$ cat src/rtl/ram_port_arbiter_pkg.sv
// Shared encodings for the two-port RAM arbiter.
// Commands, FSM states and the RAM-select rule.
package ram_port_arbiter_pkg;

  localparam logic [1:0] MNONE  = 2'b00;
  localparam logic [1:0] MREAD  = 2'b01;
  localparam logic [1:0] MWRITE = 2'b10;

  typedef enum logic {
    IDLE    = 1'b0,
    RD_WAIT = 1'b1
  } state_e;

  function automatic logic is_req(input logic [1:0] cmd);
    return (cmd == MREAD) || (cmd == MWRITE);
  endfunction

  // Address MSB clear selects the RAM; set means outside it.
  function automatic logic in_ram(input logic msb);
    return !msb;
  endfunction

endpackage

$ cat src/rtl/ram_port_arbiter_rr2.sv
// Two-way round-robin picker: on a tie the port
// that did not win last time is chosen.
module arb_rr2 (
  input  logic [1:0] req,
  input  logic       last,
  output logic [1:0] grant
);

  always_comb begin
    grant = 2'b00;
    unique case (1'b1)
      (req == 2'b11): grant = last ? 2'b01 : 2'b10;
      (req == 2'b01): grant = 2'b01;
      (req == 2'b10): grant = 2'b10;
      default:        grant = 2'b00;
    endcase
  end

endmodule

$ cat src/rtl/ram_port_arbiter.sv
// Round-robin arbiter sharing one sync RAM between two ports.
// Optional bus locking is built when ARB_LOCK_EN is defined.
module ram_port_arbiter
  import ram_port_arbiter_pkg::*;
#(
  parameter int DW     = 16,
  parameter int AW     = 9,
  parameter int RAM_AW = 8
) (
  input  logic              clk,
  input  logic              reset,
  input  logic [1:0]        p0_cmd,
  input  logic [AW-1:0]     p0_addr,
  input  logic [DW-1:0]     p0_wdata,
  output logic              p0_gnt,
  output logic              p0_rvalid,
  output logic [DW-1:0]     p0_rdata,
  input  logic [1:0]        p1_cmd,
  input  logic [AW-1:0]     p1_addr,
  input  logic [DW-1:0]     p1_wdata,
  output logic              p1_gnt,
  output logic              p1_rvalid,
  output logic [DW-1:0]     p1_rdata,
`ifdef ARB_LOCK_EN
  input  logic              p0_lock,
  input  logic              p1_lock,
`endif
  output logic [RAM_AW-1:0] ram_read_address,
  output logic [RAM_AW-1:0] ram_write_address,
  output logic              ram_write,
  output logic [DW-1:0]     ram_din,
  input  logic [DW-1:0]     ram_dout,
  output logic              busy,
  output logic              last_grant
);

  state_e          state, state_nxt;
  logic            last_q;
  logic            rd_port_q;
  logic            rd_oor_q;
  logic [1:0]      req;
  logic [1:0]      pick;
  logic [1:0]      gnt;
  logic            sel;
  logic [1:0]      cmd;
  logic [AW-1:0]   addr;
  logic [DW-1:0]   wdata;
  logic            granted;
  logic            g_rd;
  logic            g_wr;

`ifdef ARB_LOCK_EN
  logic lock_q;
  logic owner_q;

  // While locked, only the owner may compete.
  always_comb begin
    req = {is_req(p1_cmd), is_req(p0_cmd)};
    if (lock_q)
      req = req & (owner_q ? 2'b10 : 2'b01);
  end

  always_ff @(posedge clk) begin
    if (!reset) begin
      lock_q  <= 1'b0;
      owner_q <= 1'b0;
    end else if (granted) begin
      lock_q  <= sel ? p1_lock : p0_lock;
      owner_q <= sel;
    end
  end
`else
  assign req = {is_req(p1_cmd), is_req(p0_cmd)};
`endif

  arb_rr2 u_rr (
    .req   (req),
    .last  (last_q),
    .grant (pick)
  );

  assign gnt     = (reset && state == IDLE) ? pick : 2'b00;
  assign sel     = gnt[1];
  assign cmd     = sel ? p1_cmd : p0_cmd;
  assign addr    = sel ? p1_addr : p0_addr;
  assign wdata   = sel ? p1_wdata : p0_wdata;
  assign granted = |gnt;
  assign g_rd    = granted && (cmd == MREAD);
  assign g_wr    = granted && (cmd == MWRITE);

  always_ff @(posedge clk) begin
    if (!reset) begin
      state     <= IDLE;
      last_q    <= 1'b1;
      rd_port_q <= 1'b0;
      rd_oor_q  <= 1'b0;
    end else begin
      state <= state_nxt;
      if (granted)
        last_q <= sel;
      if (g_rd) begin
        rd_port_q <= sel;
        rd_oor_q  <= !in_ram(addr[AW-1]);
      end
    end
  end

  always_comb begin
    state_nxt = state;
    case (state)
      IDLE:    if (g_rd) state_nxt = RD_WAIT;
      RD_WAIT: state_nxt = IDLE;
    endcase
  end

  // Read data leaves the RAM one cycle after the address.
  always_comb begin
    ram_write         = 1'b0;
    ram_write_address = '0;
    ram_din           = '0;
    ram_read_address  = '0;
    p0_rvalid         = 1'b0;
    p1_rvalid         = 1'b0;
    p0_rdata          = '0;
    p1_rdata          = '0;
    if (g_wr && in_ram(addr[AW-1])) begin
      ram_write         = 1'b1;
      ram_write_address = addr[RAM_AW-1:0];
      ram_din           = wdata;
    end
    if (g_rd)
      ram_read_address = addr[RAM_AW-1:0];
    if (reset && state == RD_WAIT) begin
      if (rd_port_q) begin
        p1_rvalid = 1'b1;
        p1_rdata  = rd_oor_q ? '0 : ram_dout;
      end else begin
        p0_rvalid = 1'b1;
        p0_rdata  = rd_oor_q ? '0 : ram_dout;
      end
    end
  end

  assign p0_gnt     = gnt[0];
  assign p1_gnt     = gnt[1];
  assign busy       = (state == RD_WAIT);
  assign last_grant = last_q;

endmodule

$ cat config.mk
export PLATFORM = ihp-sg13g2
export DESIGN_NAME = ram_port_arbiter
export DESIGN_NICKNAME = d
export VERILOG_FILES = /design/src/rtl/ram_port_arbiter_pkg.sv /design/src/rtl/ram_port_arbiter_rr2.sv /design/src/rtl/ram_port_arbiter.sv
export SDC_FILE = /design/constraint.sdc
export NUM_CORES = 1
export LEC_CHECK = 0
export ABC_CLOCK_PERIOD_IN_PS = 3320
export BUFFER_PORTS_ARGS = -buffer_cell sg13g2_buf_2
export CAP_MARGIN = 10
export CELL_PAD_IN_SITES_DETAIL_PLACEMENT = 1
export CELL_PAD_IN_SITES_GLOBAL_PLACEMENT = 1
export CORE_ASPECT_RATIO = 0.75
export CORE_MARGIN = 18
export CORE_UTILIZATION = 22
export CTS_CLUSTER_SIZE = 8
export DETAILED_ROUTE_END_ITERATION = 12
export GPL_TIMING_DRIVEN = 0
export PLACE_DENSITY_LB_ADDON = 0.1
export SETUP_SLACK_MARGIN = 0.3
export SYNTH_ARGS = -nofsm -noshare
export SYNTH_HDL_FRONTEND = slang
export SYNTH_HIERARCHICAL = 1
export SYNTH_SLANG_ARGS = --single-unit
$ cat constraint.sdc
create_clock -name clk -period 3.32 [get_ports clk]
set_clock_uncertainty 0.1 [all_clocks]
set_input_delay 0.166 -clock clk [delete_from_list [all_inputs] [get_ports clk]]
set_output_delay 0.166 -clock clk [all_outputs]
set_load 0.01 [all_outputs]
==> flow_summary.yaml, run 1 <==
global_route:
  grt_pass1_vias: 1719
  grtUsageTotal_pct: 7.18
  grt_overflow: 0
  antenna_found_initial: 0
  grt_max_degree: 9
  grt_pass1_wl_um: 12200
job:
  drv_cap: 0
timing:
  fin_tns_setup_ns: 0
  finalSetupViolCount: 0
  worst_slew_pin_slew_ns: 0.232
  fanout_violations: 0
  max_freq_mhz: 473
  max_slew_margin_pct: 90.7
  slew_viol_final: 0
  rsz0062_at_grt: "no"
  fin_crit_sh_pct: 63.6
  finalHoldViolCount: 0
  fin_crit_ns: 2.11
routing:
  viasPerCell: 4.71
  vias: 1564
  ant_nets: 0
  drt-initial-drc-count: 51
  drc_errors: 0
  dr.pass1.iters: 4
  routed_wl_um: 8420
  wl_per_cell_um: 25.4
critical_path:
  max_stage_delay_ns: 0.21
  critPathMaxFanout: 8
  cpMaxStageDelayCell: "inv_1"
  required_ns: 3.05
  cpLargestDelayFamily: "buffers and inverters"
  worstSetupPathType: "input pin to output pin"
  critical_path_buf_inv_count: 8
  arrival_ns: 1.85
  critPathLaunchType: "input pin"
  endpoint_kind: "output pin"
  critPathMostFrequentCell: "buf_2"
  path_cells: "buf_2, xor2_1, inv_1, a21oi_1, nand3b_1, buf_2, buf_1, inv_1, buf_2, buf_1, nand2_1, a21oi_1, buf_2"
place:
  place.gp.congestion: 0.582
  place_area_um2: 3060
  portBuffers: 142
  dp_hpwl_um: 7580
cts:
  hold_buffers: 0
  cts_max_level: 1
  cts_resized: 0
  cts_tree: "done"
  cts_setup_buffers: 0
  cts_root_buf: "buf_4"
  cts_made_buffers: 3
  path_clk_slew_ns: 0.03
  clk_path_buf_depth: 2
  clock_sinks: 4
  clk_latency_ns: 0.16
finish:
  design_area_um2: 3110
  fill_cells: 628
  multi_input_area_um2: 1320
  final_common_cell: "buf_2"
  seq_area_um2: 196
  drive_gt1_share_pct: 45.5
  syn_to_final_growth_pct: 84.9
  nNetsFinal: 406
  final_cell_mix: "buf_2, nand2_1, nor2_1"
  antenna_cells: 0
floorplan:
  n_tap_cell: 0
  core_um2: 7200
  initial_core_util_pct: 23.3
  die_area_um2: 15300
  die_w_um: 137
  num_rows: 19
  die-height_um: 112
  top_level_ports: 143
min_path:
  hold_class: "input pin to register"
synth:
  seq_area_frac_synth_pct: 11.7
  synth_comb_area_leader: "simple AND/OR/NAND/NOR gates"
  synth_compound_area_share_pct: 10.9
  synth_flop_cell: "dfrbpq_1"
  yosysUniqueCellTypes: 21
  syn_area_um2: 1680
  yosys_warnings: 4
  synth-simple-area-share_pct: 55.1
  syn_avg_cell_area_um2: 9.66
  syn_inst: 174
  synth-xor-area-share_pct: 1.73
  synthMuxAreaShare_pct: 10.8
  synth-seq-cells: 4
run_status:
  status: "finished clean"
power:
  p_per_area_nw_per_um2: 73.0
  ir_drop_v: 0.000641
  p_leak_nw: 234
## worst reg2reg max path: cells and delay by family (launching register included)
family | cells | stage delay, ns
flops | 1 | 0.20
buf+inv | 5 | 0.64
simple gates | 2 | 0.26
compound gates | 1 | 0.17
## through the flow
step	power [mW]	hold slack, ns	util [%]	worst slack, ns	cells
final	0.227	0.0963	43.1	1.21	332
after global placement	0.176	0.212	41.5	1.50	319
after global routing	0.244	0.104	43.1	0.973	332
after detailed placement	0.181	0.211	42.5	1.20	329
after floorplan	0.126	0.147	-	1.84	177
after CTS	0.229	0.0945	43.1	1.19	332
## logic make-up after synthesis
logic type / count (synthesis)
other: 1
multiplexers: 10
AO/OA/AOI/OAI: 20
XOR/XNOR: 2
AND/OR/NAND/NOR: 117
buffers and inverters: 20
flip-flops: 4
## layout make-up
class                   count  share of cell area [%]
plain buffers              12                    3.68
clock buffers               3                    1.40
inverters                   8                    1.40
multi-input cells         149                    42.5
flip-flops and latches      4                    6.31
tie cells                   4                   0.935
repair buffers            152                    43.8
## layer usage
layer / routed length [um] / vias to the layer above / GRT usage (%)
Metal1: - / 862 / -
Metal2: 4440 / 696 / 17.1
Metal3: 3970 / 6 / 12.3
Metal4: 8 / 0 / 0
Metal5: 0 / - / 0
## Yosys cell counts (2+ instances only)
cell type / instances / share of area (%)
buf_1: 6 / 2.6
nand3b_1: 2 / 1.5
buf_2: 3 / 1.6
a21oi_1: 19 / 10
nand2_1: 51 / 22
xor2_1: 2 / 1.7
inv_1: 8 / 2.6
nand3_1: 2 / 1.1
nand2b_1: 3 / 1.6
dfrbpq_1: 4 / 12
nor2b_1: 12 / 6.5
and2_1: 9 / 4.9
nor2_1: 34 / 15
buf_4: 3 / 2.6
mux2_1: 10 / 11
## worst paths after layout
check              from         end  slack (ns)  cells past startpoint
max           p1_cmd[0]  ram_din[8]        1.21                     13
min reg2reg   rd_port_q   rd_port_q        0.22                      2
max reg2reg  last_grant  last_grant        1.84                      8
min               reset  last_grant         0.1                      2
## registers in the layout (all words and copies together), names as in the netlist
register / count
rd_port_q: 1
last_grant: 1
busy: 1
rd_oor_q: 1
## power by group
part           internal (mW)  switching, mW  total (mW)
logic                 0.0591         0.0511       0.110
registers             0.0679        0.00148      0.0694
clock network         0.0328         0.0143      0.0473
Power figures use the tool's default switching activity.
==> run 2, diff against run 1 <==
--- a/config.mk
+++ b/config.mk
@@ -5,14 +5,14 @@
 export SDC_FILE = /design/constraint.sdc
 export NUM_CORES = 1
 export LEC_CHECK = 0
-export ABC_CLOCK_PERIOD_IN_PS = 3320
+export ABC_CLOCK_PERIOD_IN_PS = 1800
 export BUFFER_PORTS_ARGS = -buffer_cell sg13g2_buf_2
 export CAP_MARGIN = 10
 export CELL_PAD_IN_SITES_DETAIL_PLACEMENT = 1
 export CELL_PAD_IN_SITES_GLOBAL_PLACEMENT = 1
 export CORE_ASPECT_RATIO = 0.75
 export CORE_MARGIN = 18
-export CORE_UTILIZATION = 22
+export CORE_UTILIZATION = 18
 export CTS_CLUSTER_SIZE = 8
 export DETAILED_ROUTE_END_ITERATION = 12
 export GPL_TIMING_DRIVEN = 0
==> constraint.sdc (replaced) <==
create_clock -name clk -period 1.8 [get_ports clk]
set_clock_uncertainty 0.1 [all_clocks]
set_input_delay 0.09 -clock clk [delete_from_list [all_inputs] [get_ports clk]]
set_output_delay 0.09 -clock clk [all_outputs]
set_load 0.01 [all_outputs]
==> run 2 against run 1 <==
Cell area is 20% higher. Utilization shrank 0.79 points. Worst hold slack got worse by 0.066 ns. Via count increased by 4.2%. First-iteration DRC count fell by 31%. Critical path type is now register to output pin.
==> flow_summary.yaml, run 2 (same netlist as run 1, synthesis figures left out) <==
critical_path:
  critPathMaxFanout: 8
  critPathLaunchType: "register"
  required_ns: 1.61
  endpoint_kind: "output pin"
  critical_path.startpoint: "last_grant"
  arrival_ns: 1.37
  worstSetupPathType: "register to output pin"
  r2r_start: "last_grant"
run_status:
  status: "finished clean"
job:
  drv_cap: 0
cts:
  cts_max_level: 1
  cts_made_buffers: 3
  cts_tree: "done"
  cts_root_buf: "buf_4"
  clock_sinks: 4
  path_clk_slew_ns: 0.03
  clk_latency_ns: 0.15
  hold_buffers: 0
  clk_path_buf_depth: 2
timing:
  max_freq_mhz: 640
  finalSetupViolCount: 0
  fanout_violations: 0
  fin_crit_ns: 1.56
  fin_crit_sh_pct: 86.8
  slew_viol_final: 0
  worst_slew_pin_slew_ns: 0.235
  rsz0062_at_grt: "yes"
  finalHoldViolCount: 0
  max_slew_margin_pct: 90.6
floorplan:
  top_level_ports: 143
  num_rows: 21
  die_w_um: 148
  die-height_um: 120
  core_um2: 8800
  die_area_um2: 17700
  initial_core_util_pct: 19.1
  n_tap_cell: 0
finish:
  final_cell_mix: "buf_2, nand2_1, nor2_1"
  fill_cells: 709
  syn_to_final_growth_pct: 122
  drive_gt1_share_pct: 54.4
  antenna_cells: 0
  nNetsFinal: 423
  fin_util_pct: 42.3
  final_common_cell: "buf_2"
  stdcell_count: 349
routing:
  drt-initial-drc-count: 35
  viasPerCell: 4.67
  wl_metal2_um: 4990
  wl_per_cell_um: 25.7
  dr_wl_metal3_um: 3970
  dr.pass1.iters: 3
  drc_errors: 0
  metal4_length_um: 11
  ant_nets: 0
  vias: 1629
  dr.max_layer_used: "Metal4"
  routed_wl_um: 8980
power:
  p_leak_nw: 311
  swShare_pct: 28.6
  clockPowerShare_pct: 17.1
  switchingPower_mw: 0.142
  ir_drop_v: 0.00223
  power_mw: 0.497
  power_frac_seq_pct: 25.9
  p_int_mw: 0.355
  p_per_area_nw_per_um2: 134
  power_frac_comb_pct: 57.0
place:
  dp_hpwl_um: 7820
  placed_cells: 329
  portBuffers: 142
  place.gp.congestion: 0.582
global_route:
  antenna_found_initial: 0
  grt_pass1_wl_um: 12800
  grtUsageTotal_pct: 6.45
  grt_pass1_vias: 1776
  grt_max_degree: 9
  grt_overflow: 0
min_path:
  holdCritStartpoint: "reset"
  hold_class: "input pin to register"
run 2: changes by cell type in the layout (fill, tap and decap cells not counted), sizes merged:
cell	previous run	this run
buf	167	184
run 2: layout make-up:
cell class | instances | area (um2) | area share, %
inverter | 8 | 50.8 | 1.36
clock buffer | 3 | 43.5 | 1.17
sequential | 4 | 200 | 5.36
timing repair buffer | 169 | 1740 | 46.7
buffer | 12 | 230 | 6.19
multi-input combinational | 149 | 1430 | 38.4
tie | 4 | 29.0 | 0.779
run 2: routing by layer:
| layer | up-vias | GRT usage (%) |
|---|---|---|
| Metal1 | 895 | - |
| Metal2 | 730 | 15.9 |
| Metal3 | 4 | 10.5 |
| Metal4 | 0 | 0 |
| Metal5 | - | 0 |
run 2: path summary, 6_finish.rpt:
| path | to | slack, ns | depth (start not counted) |
|---|---|---|---|
| setup reg to reg | rd_oor_q | 0.49 | 9 |
| setup / recovery | ram_write_address[3] | 0.24 | 9 |
| hold reg to reg | rd_port_q | 0.22 | 2 |
| hold / removal | last_grant | 0.03 | 2 |
run 2: worst max-delay path, cell delays in order, from the launching register on:
cell	delay (ns)
dfrbpq_2	0.19
a21oi_2	0.08
nand3b_1	0.17
mux2_1	0.17
or4_1	0.22
buf_8	0.09
buf_8	0.08
buf_16	0.08
nor2b_1	0.05
buf_2	0.09
run 2: power by group through the flow:
stage	combinational [mW]	clock, mW	sequential [mW]
2_1_floorplan	0.103	0	0.129
3_3_place_gp	0.199	0	0.129
3_5_place_dp	0.207	0	0.129
4_1_cts	0.251	0.0874	0.129
5_1_grt	0.308	0.0958	0.129
6_report	0.283	0.0851	0.129
run 2: per-stage QoR:
step                      setup slack, ns  area [um2]  TNS, ns  hold slack, ns
final                               0.238        3720        0          0.0303
after floorplan                     0.471        1700        0          0.0707
after global routing                0.134        3720        0          0.0487
after CTS                           0.215        3470        0          0.0276
after global placement             0.0977        2990        0           0.184
after detailed placement           -0.250        3060    -2.19           0.187
run 2: what timing repair did:
item                       in CTS  in global routing
setup endpoints to repair      35                 33
pin swaps                       4                  4
setup buffers                   8                  9
gates resized for setup        49                 21
==> run 3, diff against run 2 <==
--- a/config.mk
+++ b/config.mk
@@ -18,6 +18,7 @@
 export GPL_TIMING_DRIVEN = 0
 export PLACE_DENSITY_LB_ADDON = 0.1
 export SETUP_SLACK_MARGIN = 0.3
+export SLEW_MARGIN = 20
 export SYNTH_ARGS = -nofsm -noshare
 export SYNTH_HDL_FRONTEND = slang
 export SYNTH_HIERARCHICAL = 1
==> constraint.sdc (replaced) <==
create_clock -name clk -period 1.8 [get_ports clk]
set_clock_uncertainty 0.1 [all_clocks]
set_input_delay 0.36 -clock clk [delete_from_list [all_inputs] [get_ports clk]]
set_output_delay 0.36 -clock clk [all_outputs]
set_load 0.01 [all_outputs]
==> run 3 against run 2 <==
The flow now finishes with violations (negative setup slack). Global-route usage up 0.57 points. Register-to-register slack worse by 0.49 ns. Worst hold slack better by 0.21 ns. Power up 4.6%. Worst setup slack worse by 0.61 ns. Critical path depth up 4. Utilization up 3.8 points. Fmax down 28%. Sequential share of layout area down 0.53 points. Highest routed layer unchanged.
==> flow_summary.yaml, run 3 (same netlist as run 1, synthesis figures left out) <==
run_status:
  status: "finished, violations left"
  violations: "negative setup slack"
finish:
  antenna_cells: 0
  seq_area_um2: 196
  drive_gt1_share_pct: 56.1
  final_cell_mix: "buf_2, nand2_1, nor2_1"
  multi_input_area_um2: 1450
  nNetsFinal: 441
  final_common_cell: "buf_2"
  syn_to_final_growth_pct: 142
  design_area_um2: 4060
  fill_cells: 701
routing:
  routed_wl_um: 9760
  vias: 1701
  drc_errors: 0
  viasPerCell: 4.63
  wl_metal2_um: 5960
  ant_nets: 0
  dr.pass1.iters: 4
  wl_per_cell_um: 26.6
  drt-initial-drc-count: 49
  dr_wl_metal3_um: 3790
  metal4_length_um: 21
critical_path:
  reg2reg_to: "rd_oor_q"
  critical_path.startpoint: "p1_cmd[1]"
  critPathLaunchType: "input pin"
  r2r_start: "last_grant"
  reg2reg_slack_ns: 0
  arrival_ns: 1.71
  r2r_cells: 17
  worstSetupEndpoint: "ram_write_address[1]"
  required_ns: 1.34
  endpoint_kind: "output pin"
  worstSetupPathType: "input pin to output pin"
  critPathMaxFanout: 8
timing:
  fin_crit_ns: 2.17
  slew_viol_final: 0
  finalSetupViolCount: 34
  setup_slack_ns: -0.370
  max_slew_margin_pct: 93.1
  max_freq_mhz: 461
  rsz0062_at_grt: "yes"
  fin_tns_setup_ns: -10.80
  finalHoldViolCount: 0
  worst_slew_pin_slew_ns: 0.174
  fin_crit_sh_pct: 121
  fanout_violations: 0
place:
  dp_hpwl_um: 8060
  place.gp.congestion: 0.499
  place_area_um2: 3180
  dp_slack_ns: -0.773
  portBuffers: 142
cts:
  cts_tree: "done"
  path_clk_slew_ns: 0.03
  clk_latency_ns: 0.15
  clock_sinks: 4
  cts_made_buffers: 3
  cts_root_buf: "buf_4"
  clk_path_buf_depth: 2
  cts_max_level: 1
  hold_buffers: 0
min_path:
  hold_class: "register to register"
global_route:
  grt_pass1_wl_um: 13900
  antenna_found_initial: 0
  grtUsageTotal_pct: 7.02
  grt_max_degree: 9
  grt_overflow: 0
  grt_pass1_vias: 1825
floorplan:
  top_level_ports: 143
  initial_core_util_pct: 19.1
  num_rows: 21
  die_area_um2: 17700
  core_um2: 8800
  die_w_um: 148
  die-height_um: 120
  n_tap_cell: 0
power:
  ir_drop_v: 0.00223
  p_leak_nw: 294
  p_per_area_nw_per_um2: 128
job:
  drv_cap: 0
[run 3: changes by cell type in the layout (fill, tap and decap cells not counted), moves of 3 or more]
cell,previous run,this run
buf_8,10,14
buf_4,4,7
buf_2,142,145
buf_1,22,28
[run 3: worst min path at each step]
stage                          from   endpoint  slack, ns  cells past startpoint
after floorplan           rd_port_q  rd_port_q       0.19                      2
after global placement    rd_port_q  rd_port_q       0.21                      2
after detailed placement  rd_port_q  rd_port_q       0.22                      2
after CTS                 rd_port_q  rd_port_q       0.22                      2
after global routing      rd_port_q  rd_port_q       0.27                      2
final                     rd_port_q  rd_port_q       0.24                      2
[run 3: stage by stage]
step	std cells	util [%]	total power [mW]	hold slack [ns]
4_1_cts	360	44.4	0.506	0.223
6_report	367	46.1	0.520	0.240
3_5_place_dp	329	36.1	0.350	0.217
3_3_place_gp	319	35.3	0.339	0.210
5_1_grt	367	46.1	0.552	0.270
2_1_floorplan	177	-	0.245	0.191
[run 3: timing repair]
action,in CTS,in global routing
resized for setup,59,17
endpoints found under the setup margin,56,55
pin swaps,6,4
setup buffers,28,7
[run 3: area by class of cell]
type,instances,area share (%)
repair buffers,187,50.3
multi-input cells,149,35.7
plain buffers,12,5.63
flip-flops and latches,4,4.83
inverters,8,1.79
clock buffers,3,1.07
tie cells,4,0.715
[run 3: routing by layer]
layer   GRT usage [%]  vias up  share of wire [%]
Metal5              0        -                  0
Metal4              0        0               0.22
Metal3           10.3        8                 39
Metal2           18.9      762                 61
Metal1              -      931                  -
[run 3: critical path: stages]
cell,delay [ns]
buf_16,0.05
xor2_1,0.12
inv_1,0.08
a21oi_2,0.08
nand3b_1,0.12
buf_2,0.11
mux2_1,0.13
or4_1,0.25
buf_8,0.11
buf_16,0.08
buf_16,0.08
nor2b_2,0.05
buf_2,0.10
[run 3: where the power goes]
group	internal, mW	switching, mW	total, mW
Clock	0.0605	0.0250	0.0857
Combinational	0.182	0.123	0.306
Sequential	0.125	0.00321	0.128
Total	0.368	0.152	0.520
